[src/rtl/uart_cmd_sequencer_pkg.sv]
// uart_cmd_sequencer_pkg: shared types and constants for the UART command sequencer.
// Contents: FSM state enum, command opcodes, error codes, default frame sync byte.
package uart_cmd_pkg;
    typedef enum logic [2:0] {
        IDLE, GET_CMD, GET_ADDR, GET_DATA, GET_CHK, EXEC, RD_WAIT, TX
    } state_t;
    localparam logic [7:0] OP_WRITE      = 8'h01;
    localparam logic [7:0] OP_READ       = 8'h02;
    localparam logic [1:0] ERR_NONE      = 2'd0;
    localparam logic [1:0] ERR_CHECKSUM  = 2'd1;
    localparam logic [1:0] ERR_OPCODE    = 2'd2;
    localparam logic [1:0] ERR_TIMEOUT   = 2'd3;
    localparam logic [7:0] DEF_SYNC_BYTE = 8'hA5;
endpackage

[src/rtl/uart_cmd_sequencer_if.sv]
// uart_cmd_sequencer_if: byte-in, register-bus and response-out signals of the sequencer.
// slave  = sequencer side: takes rx_data/rx_valid, reg_rdata, tx_ready;
//          drives reg_addr/reg_wdata/reg_wr_en/reg_rd_en, tx_data/tx_valid, busy, err/err_code.
// master = environment side (receiver, register bank, transmitter), directions mirrored.
interface uart_cmd_sequencer_if;
    logic [7:0] rx_data;
    logic       rx_valid;
    logic [7:0] reg_addr;
    logic [7:0] reg_wdata;
    logic       reg_wr_en;
    logic       reg_rd_en;
    logic [7:0] reg_rdata;
    logic [7:0] tx_data;
    logic       tx_valid;
    logic       tx_ready;
    logic       busy;
    logic       err;
    logic [1:0] err_code;
    modport slave (
        input  rx_data, rx_valid, reg_rdata, tx_ready,
        output reg_addr, reg_wdata, reg_wr_en, reg_rd_en, tx_data, tx_valid, busy, err, err_code
    );
    modport master (
        output rx_data, rx_valid, reg_rdata, tx_ready,
        input  reg_addr, reg_wdata, reg_wr_en, reg_rd_en, tx_data, tx_valid, busy, err, err_code
    );
endinterface

[src/rtl/uart_gap_timer.sv]
// uart_gap_timer: inter-byte gap counter with synchronous clear, count enable and saturation.
// Ports: clk, rst_n (async active-low), clr (zero the count), en (count this cycle),
//        expired (count has reached TIMEOUT_CYCLES-1 while enabled).
module uart_gap_timer #(
    parameter int TIMEOUT_CYCLES = 86800
) (
    input  logic clk,
    input  logic rst_n,
    input  logic clr,
    input  logic en,
    output logic expired
);
    localparam int CW = $clog2(TIMEOUT_CYCLES + 1);
    localparam logic [CW-1:0] LIMIT = CW'(TIMEOUT_CYCLES - 1);
    localparam logic [CW-1:0] MAX = '1;
    logic [CW-1:0] cnt;
    always_ff @(posedge clk or negedge rst_n) begin
        if (!rst_n) cnt <= '0;
        else if (clr) cnt <= '0;
        else if (en && cnt != MAX) cnt <= cnt + 1'b1;
    end
    assign expired = en && cnt >= LIMIT;
endmodule

[src/rtl/uart_cmd_sequencer.sv]
// uart_cmd_sequencer: assembles SYNC/CMD/ADDR/DATA/CHK frames and drives register strobes and read responses.
// Ports: clk, rst_n (async active-low), bus (slave modport): received bytes in, register
//        write/read strobes with address/data out, read data in, response byte out over
//        valid/ready, busy, one-cycle err pulse with sticky err_code.
module uart_cmd_sequencer
    import uart_cmd_pkg::*;
#(
    parameter int         TIMEOUT_CYCLES = 86800,
    parameter logic [7:0] SYNC_BYTE      = DEF_SYNC_BYTE
) (
    input logic                 clk,
    input logic                 rst_n,
    uart_cmd_sequencer_if.slave bus
);
    state_t     state;
    logic [7:0] cmd;
    logic       expired;
    logic       in_frame;
    logic       chk_bad;
    logic       op_bad;
    assign in_frame = state inside {GET_CMD, GET_ADDR, GET_DATA, GET_CHK};
    assign chk_bad  = bus.rx_data != (cmd ^ bus.reg_addr ^ bus.reg_wdata);
    assign op_bad   = cmd != OP_WRITE && cmd != OP_READ;
    // Holding the counter at zero in IDLE covers the clear on entry to GET_CMD.
    uart_gap_timer #(.TIMEOUT_CYCLES(TIMEOUT_CYCLES)) u_gap (
        .clk     (clk),
        .rst_n   (rst_n),
        .clr     (bus.rx_valid || state == IDLE),
        .en      (in_frame),
        .expired (expired)
    );
    always_ff @(posedge clk or negedge rst_n) begin
        if (!rst_n) begin
            state         <= IDLE;
            cmd           <= '0;
            bus.reg_addr  <= '0;
            bus.reg_wdata <= '0;
            bus.reg_wr_en <= 1'b0;
            bus.reg_rd_en <= 1'b0;
            bus.tx_data   <= '0;
            bus.tx_valid  <= 1'b0;
            bus.busy      <= 1'b0;
            bus.err       <= 1'b0;
            bus.err_code  <= ERR_NONE;
        end else begin
            bus.err       <= 1'b0;
            bus.reg_wr_en <= 1'b0;
            bus.reg_rd_en <= 1'b0;
            case (state)
                IDLE: if (bus.rx_valid && bus.rx_data == SYNC_BYTE) begin
                    state    <= GET_CMD;
                    bus.busy <= 1'b1;
                end
                GET_CMD, GET_ADDR, GET_DATA, GET_CHK: begin
                    // A byte arriving in the same cycle as expiry takes priority.
                    if (bus.rx_valid) begin
                        case (state)
                            GET_CMD: begin
                                cmd   <= bus.rx_data;
                                state <= GET_ADDR;
                            end
                            GET_ADDR: begin
                                bus.reg_addr <= bus.rx_data;
                                state        <= GET_DATA;
                            end
                            GET_DATA: begin
                                bus.reg_wdata <= bus.rx_data;
                                state         <= GET_CHK;
                            end
                            default: if (chk_bad || op_bad) begin
                                bus.err      <= 1'b1;
                                bus.err_code <= chk_bad ? ERR_CHECKSUM : ERR_OPCODE;
                                bus.busy     <= 1'b0;
                                state        <= IDLE;
                            end else begin
                                bus.reg_wr_en <= cmd == OP_WRITE;
                                bus.reg_rd_en <= cmd == OP_READ;
                                state         <= EXEC;
                            end
                        endcase
                    end else if (expired) begin
                        bus.err      <= 1'b1;
                        bus.err_code <= ERR_TIMEOUT;
                        bus.busy     <= 1'b0;
                        state        <= IDLE;
                    end
                end
                EXEC: begin
                    state    <= cmd == OP_READ ? RD_WAIT : IDLE;
                    bus.busy <= cmd == OP_READ;
                end
                RD_WAIT: begin
                    bus.tx_data  <= bus.reg_rdata;
                    bus.tx_valid <= 1'b1;
                    state        <= TX;
                end
                TX: if (bus.tx_ready) begin
                    bus.tx_valid <= 1'b0;
                    bus.busy     <= 1'b0;
                    state        <= IDLE;
                end
                default: begin
                    state    <= IDLE;
                    bus.busy <= 1'b0;
                end
            endcase
        end
    end
endmodule

[src/flat_wrapper.sv]
// flat-port wrapper written by rule: the top's interface ports become plain ports
module uart_cmd_sequencer_flat import uart_cmd_pkg::*;
#(
    parameter int         TIMEOUT_CYCLES = 86800,
    parameter logic [7:0] SYNC_BYTE      = DEF_SYNC_BYTE
)
  (clk, rst_n, bus_rx_data, bus_rx_valid, bus_reg_rdata, bus_tx_ready, bus_reg_addr, bus_reg_wdata, bus_reg_wr_en, bus_reg_rd_en, bus_tx_data, bus_tx_valid, bus_busy, bus_err, bus_err_code);
  uart_cmd_sequencer_if bus_i ();
  input logic clk;
  input logic rst_n;
  input wire logic [$bits(bus_i.rx_data)-1:0] bus_rx_data;
  input wire logic [$bits(bus_i.rx_valid)-1:0] bus_rx_valid;
  input wire logic [$bits(bus_i.reg_rdata)-1:0] bus_reg_rdata;
  input wire logic [$bits(bus_i.tx_ready)-1:0] bus_tx_ready;
  output wire logic [$bits(bus_i.reg_addr)-1:0] bus_reg_addr;
  output wire logic [$bits(bus_i.reg_wdata)-1:0] bus_reg_wdata;
  output wire logic [$bits(bus_i.reg_wr_en)-1:0] bus_reg_wr_en;
  output wire logic [$bits(bus_i.reg_rd_en)-1:0] bus_reg_rd_en;
  output wire logic [$bits(bus_i.tx_data)-1:0] bus_tx_data;
  output wire logic [$bits(bus_i.tx_valid)-1:0] bus_tx_valid;
  output wire logic [$bits(bus_i.busy)-1:0] bus_busy;
  output wire logic [$bits(bus_i.err)-1:0] bus_err;
  output wire logic [$bits(bus_i.err_code)-1:0] bus_err_code;
  assign bus_i.rx_data = bus_rx_data;
  assign bus_i.rx_valid = bus_rx_valid;
  assign bus_i.reg_rdata = bus_reg_rdata;
  assign bus_i.tx_ready = bus_tx_ready;
  assign bus_reg_addr = bus_i.reg_addr;
  assign bus_reg_wdata = bus_i.reg_wdata;
  assign bus_reg_wr_en = bus_i.reg_wr_en;
  assign bus_reg_rd_en = bus_i.reg_rd_en;
  assign bus_tx_data = bus_i.tx_data;
  assign bus_tx_valid = bus_i.tx_valid;
  assign bus_busy = bus_i.busy;
  assign bus_err = bus_i.err;
  assign bus_err_code = bus_i.err_code;
  uart_cmd_sequencer #(.TIMEOUT_CYCLES(TIMEOUT_CYCLES), .SYNC_BYTE(SYNC_BYTE)) u_core (.clk(clk), .rst_n(rst_n), .bus(bus_i));
endmodule
[config.mk]
export PLATFORM = ihp-sg13g2
export DESIGN_NAME = uart_cmd_sequencer_flat
export DESIGN_NICKNAME = d
export VERILOG_FILES = /design/src/rtl/uart_cmd_sequencer_pkg.sv /design/src/rtl/uart_cmd_sequencer_if.sv /design/src/rtl/uart_gap_timer.sv /design/src/rtl/uart_cmd_sequencer.sv /design/src/flat_wrapper.sv
export SDC_FILE = /design/constraint.sdc
export NUM_CORES = 1
export LEC_CHECK = 0
export ABC_AREA = 0
export CORE_ASPECT_RATIO = 0.9
export CORE_MARGIN = 30
export CORE_UTILIZATION = 45
export DETAILED_ROUTE_END_ITERATION = 8
export DONT_BUFFER_PORTS = 1
export GPL_TIMING_DRIVEN = 0
export HOLD_SLACK_MARGIN = 0.05
export PLACE_DENSITY = 0.59
export SKIP_LAST_GASP = 1
export SYNTH_ARGS = -nofsm -noshare
export SYNTH_HDL_FRONTEND = slang
export SYNTH_SLANG_ARGS = --single-unit
export TNS_END_PERCENT = 20
[constraint.sdc]
create_clock -name clk -period 1.56 [get_ports clk]
set_clock_uncertainty 0.2 [all_clocks]
set_input_delay 0 -clock clk [delete_from_list [all_inputs] [get_ports clk]]
set_output_delay 0 -clock clk [all_outputs]
set_load 0.02 [all_outputs]
Word level (Yosys, flattened, before mapping)
Index checks and enable logic that the tools add are counted.
{"block": "word_totals", "ff_bits": 59, "input_bits": 20, "out_inout_bits": 31, "wordCells": 94}
{"block": "op_classes", "n_addsub": 1, "order_cmp": 1, "n_eq_ne": 21, "muxes": 36, "bitwise_logic": 2, "n_reduce_logical": 21}
{"cell": "$mux 17", "n": 2}
{"cell": "$mux 1", "n": 19}
{"cell": "$mux 3", "n": 6}
{"cell": "$add 17x1->17 const B", "n": 1}
{"cell": "$ge 17x17->1 const B", "n": 1}
{"cell": "$ne 17x17->1 const B", "n": 1}
{"cell": "$xor 8x8->8", "n": 2}
{"cell": "$pmux 3 s5", "n": 1}
{"cell": "$eq 3x3->1 const B", "n": 4}
{"cell": "$reduce_and 3->1", "n": 4}
{"cell": "$mux 2", "n": 5}
{"cell": "$pmux 3 s3", "n": 1}
{"cell": "$eq 8x1->1 const B", "n": 1}
{"cell": "$eq 8x2->1 const B", "n": 1}
{"cell": "$eq 8x8->1 const B", "n": 1}
{"cell": "$ne 8x1->1 const B", "n": 1}
{"cell": "$ne 8x2->1 const B", "n": 1}
{"cell": "$ne 8x8->1", "n": 1}
{"cell": "$reduce_bool 4->1", "n": 2}
{"cell": "$eq 3x2->1 const B", "n": 2}
{"cell": "$ne 2x2->1 const B", "n": 3}
{"cell": "$ne 3x2->1 const B", "n": 2}
{"cell": "$reduce_and 6->1", "n": 1}
{"cell": "$reduce_bool 2->1", "n": 3}
{"cell": "12 further kinds", "n": 16}

Longest topological paths before layout
Gate-level depths: netlist of the first run.
{"block": "logic_depth", "ltp_word": 8, "ltp_mapped": 8, "ltp_nobuf": 6}

By module
Synthesis of the first run repeated with hierarchy kept, for this count alone.
{"block": "hier_totals", "hier_cells": 303, "area_unflattened_um2": 5671.7}
{"module": "uart_cmd_sequencer", "instances": 1, "cells_per_inst": 192, "area_each_um2": 3924.4, "seq_area_each_um2": 2057.5}
{"module": "uart_gap_timer", "instances": 1, "cells_per_inst": 111, "area_each_um2": 1747.3, "seq_area_each_um2": 832.8}

Worst setup path after synthesis of the first run
OpenSTA, ideal clock, no wires.
{"block": "synth_timing", "kind": "register to register", "startpoint": "register u_core.u_gap.cnt[0]", "endpoint": "register u_core.u_gap.cnt[10]", "setup_time_ps": 121, "arrival_time_ps": 1113, "required_time_ps": 1239, "path_slack_ps": 125, "path_stages_with_launch": 9, "path_buffers": 2, "period_less_slack_ps": 1435, "path_cell_list": "dfrbpq_1 -> and4_1 -> buf_2 -> nand4_1 -> nor3_2 -> buf_8 -> nor4_1 -> xnor2_1 -> nor2_1"}
{"block": "synth_via", "elab_chain_cells": 3, "word_cells_on_any_way": 6, "cone_classes": "1 x add/sub; 1 x eq/ne; 2 x mux; 2 x reduce/logical"}
{"item": "start, declared", "line": "uart_gap_timer.sv:16", "rtl": "logic [CW-1:0] cnt;"}
{"item": "start signal, assigned", "line": "uart_gap_timer.sv:20", "rtl": "else if (en && cnt != MAX) cnt <= cnt + 1'b1;"}
{"item": "$add 17x1->17 or $ne 17x17->1 (tied branches)", "line": "uart_gap_timer.sv:20"}
{"item": "$mux 17 or $logic_and 1x1->1 (tied branches)", "line": "uart_gap_timer.sv:20"}
{"item": "$mux 17 or $reduce_bool 2->1 (tied branches)"}
Several ways; a longest one is shown, not always the timed one. The select of a mux whose other input is x is not followed.
A chain may end at the register's enable or synchronous reset.

Final worst setup path of the first run
{"block": "layout_timing", "startpoint": "register u_core.bus.reg_wdata[5] (netlist name)", "endpoint": "register u_core.bus.busy (netlist name)"}
{"block": "layout_via", "elab_chain_cells": 5}
{"item": "$xor 8x8->8", "line": "uart_cmd_sequencer.sv:22", "rtl": "assign chk_bad = bus.rx_data != (cmd ^ bus.reg_addr ^ bus.reg_wdata);"}
{"item": "$ne 8x8->1", "line": "uart_cmd_sequencer.sv:22"}
{"item": "$logic_or 1x1->1", "line": "uart_cmd_sequencer.sv:70", "rtl": "default: if (chk_bad || op_bad) begin"}
{"item": "$ne 3x2->1 (no source line)"}
{"item": "$reduce_and 6->1 (no source line)"}
No other way between the ends.

==> results of run 1 <==
final cells by class:
cell class | instances | share of cell area
inverter | 6 | 0.00485
buffer | 10 | 0.0116
clock buffer | 17 | 0.0583
multi-input combinational | 211 | 0.378
sequential | 59 | 0.430
clock inverter | 5 | 0.00405
timing repair buffer | 49 | 0.114
stage by stage:
step                      setup TNS [ps]  instance area [µm²]  hold slack [ps]  setup slack, ps   util
after CTS                           -817                 6620             -413            -75.4  0.556
after detailed placement           -4840                 5620            -67.6             -232  0.472
after global placement              -716                 5560            -69.8            -48.0  0.467
after global routing               -1690                 6730             60.7             -128  0.565
final                              -29.6                 6730             68.8            -29.6  0.565
after floorplan                        0                 5560             -103              125      -
sequential cells by signal, summed over array words and instances (netlist names):
register / cells
u_core.bus.reg_wdata: 8
u_core.bus.reg_rd_en: 1
u_core.bus.tx_valid: 1
u_core.bus.err: 1
u_core.cmd: 8
u_core.bus.busy: 1
u_core.bus.reg_wr_en: 1
u_core.state: 3
u_core.bus.tx_data: 8
u_core.u_gap.cnt: 17
u_core.bus.reg_addr: 8
u_core.bus.err_code: 2
worst max-delay path: stages (launching register included):
cell and delay [ps]:
dfrbpq_1 270, xor2_1 160, xnor2_1 100, nor4_1 240, and3_1 220, a221oi_1 130
mux2_1 160
synthesized netlist by cell type (all sizes together):
cell type	instances	area, µm²
buf	11	102
nor2b	6	54.4
and2	8	72.6
a21oi	11	99.8
and4	3	43.5
inv	6	32.7
a22oi	1	10.8
a221oi	4	58.1
dfrbpq	59	2890
xor2	12	174
nand3b	3	38.1
or2	2	18.1
nand2	15	109
nor4	10	142
or4	2	29.0
nor3	13	140
nand4	2	21.8
nand3	6	54.4
and3	3	38.1
mux2	34	617
a21o	5	63.5
nand2b	5	45.4
o21ai	5	45.4
xnor2	29	421
nor2	32	236
timing repair:
item                                   CTS  global route
setup endpoints to repair               44            40
setup buffers                            3             2
hold buffers                            33             2
gates resized for setup                  7             0
endpoints found under the hold margin  101            59
pin swaps                                4             2
report_power, final:
part	internal [mW]	switching, mW
Clock	0.780	0.449
Combinational	0.880	0.716
Sequential	2.74	0.500
kinds of logic after synthesis:
group                     count (synthesis)  synth area share
and+or+nand+nor                         110             0.187
buffers and inverters                    17            0.0242
AOI/OAI and AO/OA                        26            0.0500
xor gates and xnor gates                 41             0.107
DFF                                      59             0.520
muxes                                    34             0.111
per-layer routing:
layer	part of all wire	up-vias
Metal1	-	1184
Metal2	0.52	1002
Metal3	0.48	15
Metal4	0.0036	2
Metal5	0.00019	-
worst min path at each step:
stage,depth (start not counted),slack (ps),endpoint,startpoint
2_1_floorplan,0,-100,u_core.bus.busy,rst_n
3_3_place_gp,0,-70,u_core.bus.reg_wdata[3],rst_n
3_5_place_dp,1,-70,u_core.bus.reg_wdata[6],bus_rx_data[6]
4_1_cts,0,-410,u_core.bus.reg_wdata[1],rst_n
5_1_grt,2,60,u_core.bus.reg_wdata[5],bus_rx_data[5]
6_report,2,70,u_core.cmd[2],bus_rx_data[2]
==> flow_summary.ini, run 1 <==
[grt]
use_metal4 = 0
antenna_found_initial = 0
busiest_layer = Metal2
grt_pass1_wl_um = 16100
use_metal3 = 0.0873
first_global_vias = 2390
metal2_usage = 0.114
grt_overflow_total = 0
grt_max_degree = 60
grt_use_total = 0.0495

[yosys]
synth.cell_area_um2 = 5560
syn_nets = 307
ys_seq_elements = 59
synth_area_per_cell_um2 = 19.4
synth_cells = 287
ys_warn_count = 1
ys_seq_area_frac = 0.520
synth_cell_type_count = 30

[power_and_ir_drop]
power_mw = 6.07
p_per_area_nw_per_um2 = 902
peakVddDrop_mv = 12.5
p_leak_nw = 372

[route]
finalWirelength_um = 10400
vias_per_cell = 6.17
wl_metal4_um = 37
drcViolationCount = 0
vias = 2203
metal2_length_um = 5420
metal3_wirelength_um = 4950
drt-initial-drc-count = 45
ant_nets = 0
wl_per_cell_um = 29.2
dr.pass1.iters = 6

[critical_path]
crit_arrival_ps = 1600
start_kind = flop
crit_path_end = u_core.bus.busy
crit_path_start = u_core.bus.reg_wdata[5]
reg2regPathDepth = 6
r2r_start = u_core.bus.reg_wdata[5]
cp_max_fo = 3
cp-end-kind = flop
required_ps = 1570
path_class = flop to flop
rr_endpoint = u_core.bus.busy
r2r_slack_ps = -30

[cts]
htreeDepth = 4
numCtsBuffers = 17
clk_latency_ps = 320
clock_sinks = 59
ctsLongestPathBuffers = 2
ctsRootBufferMaster = buf_4
clk_pin_slew_worst_paths_ps = 30
cts_tree = built

[layout]
fill_cells = 613
antenna_cells = 0
layout-drive-gt1-share = 0.104
area_growth_pct = 21.1
multiInputGateArea_um2 = 2540
seqCellArea_um2 = 2890
final_common_cell = dfrbpq_1
fin_nets = 374
layout.cells.most_common_list = dfrbpq_1 (59), mux2_1 (34), dlygate4sd3_1 (34), nor2_1 (31), xnor2_1 (29)
fin_cells = 357

[sta]
min_period_ps = 1590
setup_violations = 1
setup_ws_ps = -29.6
relSlewSlack = 0.834
hold_viol_final = 0
rsz0062_at_grt = true
fmax_mhz = 629
timing.final.max_slew_violations = 0
worstMarginPinSlew_ps = 417
min_period_over_period = 1.02
drv_fanout = 2

[status]
status = complete, but fails checks
violations = max-fanout violations, negative setup slack

[floorplan]
die_w_um = 177
start_util = 0.467
core-area_um2 = 11900
core.rowCount = 27
io_pins = 51
nWellTaps = 0
die_h_um = 165
die_area_um2 = 29300

[flow_run]
drv_cap = 0

[placed_design]
place_congestion = 0.507
hpwl_um = 7210
dp_cells = 296
portBuffers = 0

[min_path]
hold_class = input port to flop
No activity file was read; power rests on OpenSTA's default activity.
==> inputs of run 2 (changes only) <==
--- a/config.mk
+++ b/config.mk
@@ -7,12 +7,12 @@
 export LEC_CHECK = 0
 export ABC_AREA = 0
 export CORE_ASPECT_RATIO = 0.9
-export CORE_MARGIN = 30
 export CORE_UTILIZATION = 45
 export DETAILED_ROUTE_END_ITERATION = 8
 export DONT_BUFFER_PORTS = 1
 export GPL_TIMING_DRIVEN = 0
 export HOLD_SLACK_MARGIN = 0.05
+export MAX_ROUTING_LAYER = Metal4
 export PLACE_DENSITY = 0.59
 export SKIP_LAST_GASP = 1
 export SYNTH_ARGS = -nofsm -noshare
==> flow_summary.ini, run 2 (synthesized netlist as in run 1, its figures left out) <==
[status]
status = complete, but fails checks
violations = max-fanout violations, negative setup slack

[grt]
use_metal3 = 0.110
metal2_usage = 0.160
busiest_layer = Metal2
grt_overflow_total = 0
use_metal4 = 0
grt_max_degree = 60
grt_use_total = 0.0923
first_global_vias = 2458
antenna_found_initial = 0
grt_pass1_wl_um = 16100

[floorplan]
core-area_um2 = 11900
core.rowCount = 27
start_util = 0.467
die_w_um = 152
nWellTaps = 0
io_pins = 51
die_h_um = 140
die_area_um2 = 21400

[route]
vias_per_cell = 6.09
vias = 2206
drt-initial-drc-count = 128
dr.pass1.iters = 4
ant_nets = 0
finalWirelength_um = 9670
wl_per_cell_um = 26.7
drcViolationCount = 0

[min_path]
hold_class = input port to flop
whs_path_depth = 2

[critical_path]
cp_cell_sequence = and4_1, buf_2, nand4_1, buf_1, buf_1, nor4_2, nand2_1, xor2_1, nor2_1
critPathTopFamily = simple AND/OR/NAND/NOR gates
crit_arrival_ps = 1570
crit_path_end = u_core.u_gap.cnt[13]
path_buf_inv = 3
r2r_slack_ps = -4
path_class = flop to flop
r2r_start = u_core.u_gap.cnt[0]
slowest_delay_ps = 210
crit_path_start = u_core.u_gap.cnt[0]
start_kind = flop
cp_max_fo = 6
crit_cells = 9
cp-end-kind = flop
cp_slowest_cell = dfrbpq_1
rr_endpoint = u_core.u_gap.cnt[13]
reg2regPathDepth = 9
cpMostUsedCell = buf_1
required_ps = 1570

[sta]
setup_ws_ps = -3.94
drv_fanout = 2
fmax_mhz = 639
setup_violations = 1
relSlewSlack = 0.846
min_period_ps = 1560
hold_viol_final = 0
rsz0062_at_grt = true
finalSetupTns_ps = -3.94
worstMarginPinSlew_ps = 386
min_period_over_period = 1.00
timing.final.max_slew_violations = 0

[placed_design]
place_congestion = 0.627
place_ws_ps = -231
hpwl_um = 6590
dp_cells = 296
portBuffers = 0

[power_and_ir_drop]
pwr-share-clk = 0.201
power_frac_comb = 0.263
p_sw_mw = 1.61
p_leak_nw = 370
peakVddDrop_mv = 10.9
switching_share = 0.268
seqPwrFrac = 0.535
internal_power_mw = 4.41
p_per_area_nw_per_um2 = 887

[layout]
largest_register = u_core.u_gap.cnt
layout.cells.most_common_list = dfrbpq_1 (59), dlygate4sd3_1 (35), mux2_1 (34), nor2_1 (31), xnor2_1 (29)
fill_cells = 605
final_common_cell = dfrbpq_1
area_growth_pct = 22.2
layout-drive-gt1-share = 0.102
largest_reg_flops = 17
seqCellArea_um2 = 2890
antenna_cells = 0
multiInputGateArea_um2 = 2540
fin_cells = 362
fin_nets = 379

[cts]
ctsLongestPathBuffers = 2
ctsRootBufferMaster = buf_4
clk_pin_slew_worst_paths_ps = 30
clk_latency_ps = 330
clock_sinks = 59
htreeDepth = 4
cts_tree = built
numCtsBuffers = 17

[flow_run]
drv_cap = 0
run 2: changes by cell type in the layout (fill, tap and decap cells not counted):
cell | previous run | this run
buf_8 | 19 | 20
dlygate4sd3_1 | 34 | 35
buf_2 | 7 | 6
buf_1 | 13 | 17
run 2: per-stage QoR:
stage                      util  cell area [µm²]  total power, mW  hold WS (ps)
after floorplan               -             5560             4.27          -103
after global placement    0.467             5560             4.58         -76.4
after detailed placement  0.472             5620             4.63         -77.0
after CTS                 0.561             6680             6.03          -422
after global routing      0.570             6790             6.38          55.1
final                     0.570             6790             6.02          57.2
run 2: layer usage:
layer	vias to the layer above	wire (µm)
Metal1	1199	-
Metal2	988	4970
Metal3	19	4600
Metal4	0	103
Metal5	-	0
run 2: how the worst min path moves through the flow:
stage | slack [ps] | end | start
global placement | -80 | u_core.bus.reg_wdata[3] | rst_n
floorplan | -100 | u_core.bus.busy | rst_n
global route | 60 | u_core.bus.reg_wdata[7] | bus_rx_data[7]
CTS | -420 | u_core.bus.reg_wdata[3] | rst_n
finish | 60 | u_core.bus.reg_wdata[1] | bus_rx_data[1]
detailed placement | -80 | u_core.bus.reg_wdata[3] | rst_n
run 2: cell type report:
type	instances	area share
timing repair buffer	53	0.118
inverter	6	0.00481
clock inverter	5	0.00401
multi-input combinational	211	0.374
buffer	11	0.0150
clock buffer	17	0.0577
sequential	59	0.426
run 2: repair_timing:
action / CTS / global route
resized for setup: 6 / 0
pin swaps: 4 / 2
cloned: 0 / 0
hold buffers: 34 / 2
endpoints found under the setup margin: 44 / 48
hold endpoints to repair: 101 / 59
setup buffers: 6 / 2
run 2: power by group through the flow:
stage | clock network [mW] | registers, mW | logic [mW]
3_3_place_gp | 0 | 3.25 | 1.33
4_1_cts | 1.24 | 3.24 | 1.55
2_1_floorplan | 0 | 3.15 | 1.12
5_1_grt | 1.31 | 3.30 | 1.77
6_report | 1.21 | 3.22 | 1.58
3_5_place_dp | 0 | 3.26 | 1.38
==> inputs of run 3 (changes only) <==
--- a/config.mk
+++ b/config.mk
@@ -13,7 +13,7 @@
 export GPL_TIMING_DRIVEN = 0
 export HOLD_SLACK_MARGIN = 0.05
 export MAX_ROUTING_LAYER = Metal4
-export PLACE_DENSITY = 0.59
+export PLACE_DENSITY = 0.61
 export SKIP_LAST_GASP = 1
 export SYNTH_ARGS = -nofsm -noshare
 export SYNTH_HDL_FRONTEND = slang
==> constraint.sdc (replaced) <==
create_clock -name clk -period 1.4 [get_ports clk]
set_clock_uncertainty 0.2 [all_clocks]
set_input_delay 0 -clock clk [delete_from_list [all_inputs] [get_ports clk]]
set_output_delay 0 -clock clk [all_outputs]
set_load 0.02 [all_outputs]
==> flow_summary.ini, run 3 (synthesized netlist as in run 1, its figures left out) <==
[status]
status = complete, but fails checks
violations = max-fanout violations, negative setup slack

[floorplan]
core-area_um2 = 11900
die_h_um = 140
core.rowCount = 27
die_area_um2 = 21400
start_util = 0.467
io_pins = 51
die_w_um = 152
nWellTaps = 0

[route]
finalWirelength_um = 9850
drt-initial-drc-count = 128
dr.pass1.iters = 4
metal2_length_um = 5180
vias_per_cell = 5.94
vias = 2186
metal3_wirelength_um = 4530
drcViolationCount = 0
ant_nets = 0
wl_metal4_um = 137
wl_per_cell_um = 26.8

[sta]
worstMarginPinSlew_ps = 351
hold_ws_ps = 62.5
setup_ws_ps = -88.7
rsz0062_at_grt = true
timing.final.max_slew_violations = 0
setup_violations = 29
hold_viol_final = 0
relSlewSlack = 0.860
fmax_mhz = 672
min_period_ps = 1490
min_period_over_period = 1.06
drv_fanout = 2

[min_path]
hp-start = bus_rx_data[2]
hold_class = input port to flop
whs_path_depth = 2
min_to = u_core.bus.reg_addr[2]

[critical_path]
rr_endpoint = u_core.bus.busy
reg2regPathDepth = 6
r2r_start = u_core.cmd[2]
r2r_slack_ps = -90
cp-end-kind = flop
crit_arrival_ps = 1500
required_ps = 1410
path_class = flop to flop
cp_max_fo = 3
start_kind = flop

[grt]
grt_max_degree = 60
grt_overflow_total = 0
first_global_vias = 2345
antenna_found_initial = 0
grt_use_total = 0.0906
grt_pass1_wl_um = 15600

[layout]
finalInstanceArea_um2 = 6990
largest_reg_flops = 17
layout-drive-gt1-share = 0.188
fin_nets = 385
largest_register = u_core.u_gap.cnt
fill_cells = 598
area_growth_pct = 25.9
antenna_cells = 0
final_common_cell = dfrbpq_1
layout.cells.most_common_list = dfrbpq_1 (44), mux2_1 (34), dlygate4sd3_1 (34), xnor2_1 (29), nor2_1 (28)

[cts]
cts_tree = built
numCtsBuffers = 17
ctsLongestPathBuffers = 2
clock_sinks = 59
ctsRootBufferMaster = buf_4
htreeDepth = 4
clk_pin_slew_worst_paths_ps = 30
clk_latency_ps = 330

[placed_design]
placed_area_um2 = 5620
hpwl_um = 6450
portBuffers = 0
place_congestion = 0.623

[power_and_ir_drop]
p_leak_nw = 361
peakVddDrop_mv = 22.8
p_per_area_nw_per_um2 = 982

[flow_run]
drv_cap = 0
-- run 3: cell count changes in the layout (fill, tap and decap cells not counted), sizes merged --
cell	previous run	this run
dlygate4sd3	35	34
buf	46	53
-- run 3: critical path, stage by stage (launching register included) --
cell and delay [ps]:
dfrbpq_1 200, or4_1 250, nor4_2 160, and2_1 140
and3_2 170, a221oi_1 100, mux2_1 150
-- run 3: worst max-delay path by stage --
| stage | start | endpoint | slack (ps) |
|---|---|---|---|
| detailed placement | u_core.state[0] | u_core.state[0] | -380 |
| CTS | u_core.bus.reg_wdata[1] | u_core.bus.busy | -230 |
| global route | u_core.u_gap.cnt[2] | u_core.u_gap.cnt[7] | -210 |
| global placement | u_core.state[2] | u_core.cmd[7] | -200 |
| floorplan | u_core.u_gap.cnt[0] | u_core.u_gap.cnt[10] | 4 |
| finish | u_core.cmd[2] | u_core.bus.busy | -90 |
-- run 3: repair_timing --
action                                  4_1_cts  5_1_grt
setup buffers                                12        5
hold endpoints to repair                    103       71
endpoints found under the setup margin       50       53
resized for setup                            23       21
pin swaps                                     9        7
hold buffers                                 32        3
-- run 3: layer usage --
layer   global-route usage  vias up  part of all wire
Metal5                   -        -                 0
Metal4                   0        0             0.014
Metal3               0.109       17              0.46
Metal2               0.156      970              0.53
Metal1                   -     1199                 -
-- run 3: final cells by class --
class                      instances  area (µm²)  share of cell area
buffer                             9        85.3              0.0122
multi-input combinational        211        2620               0.374
sequential                        59        2920               0.417
timing repair buffer              61         920               0.132
clock inverter                     5        27.2             0.00389
clock buffer                      17         392              0.0560
inverter                           6        32.7             0.00467
-- run 3: metrics by stage --
stage	utilization	setup TNS, ps	instances	power, mW	setup WS (ps)
floorplan	-	0	287	4.76	4.47
global placement	0.467	-6870	287	5.10	-203
detailed placement	0.472	-12580	296	5.15	-380
CTS	0.570	-3350	360	6.75	-233
global route	0.587	-4330	368	7.23	-213
finish	0.587	-1010	368	6.87	-88.7
-- run 3: power breakdown --
group	total, mW	switching, mW	internal [mW]
logic	1.92	0.851	1.07
clock network	1.35	0.477	0.869
registers	3.60	0.520	3.08
total	6.87	1.85	5.02
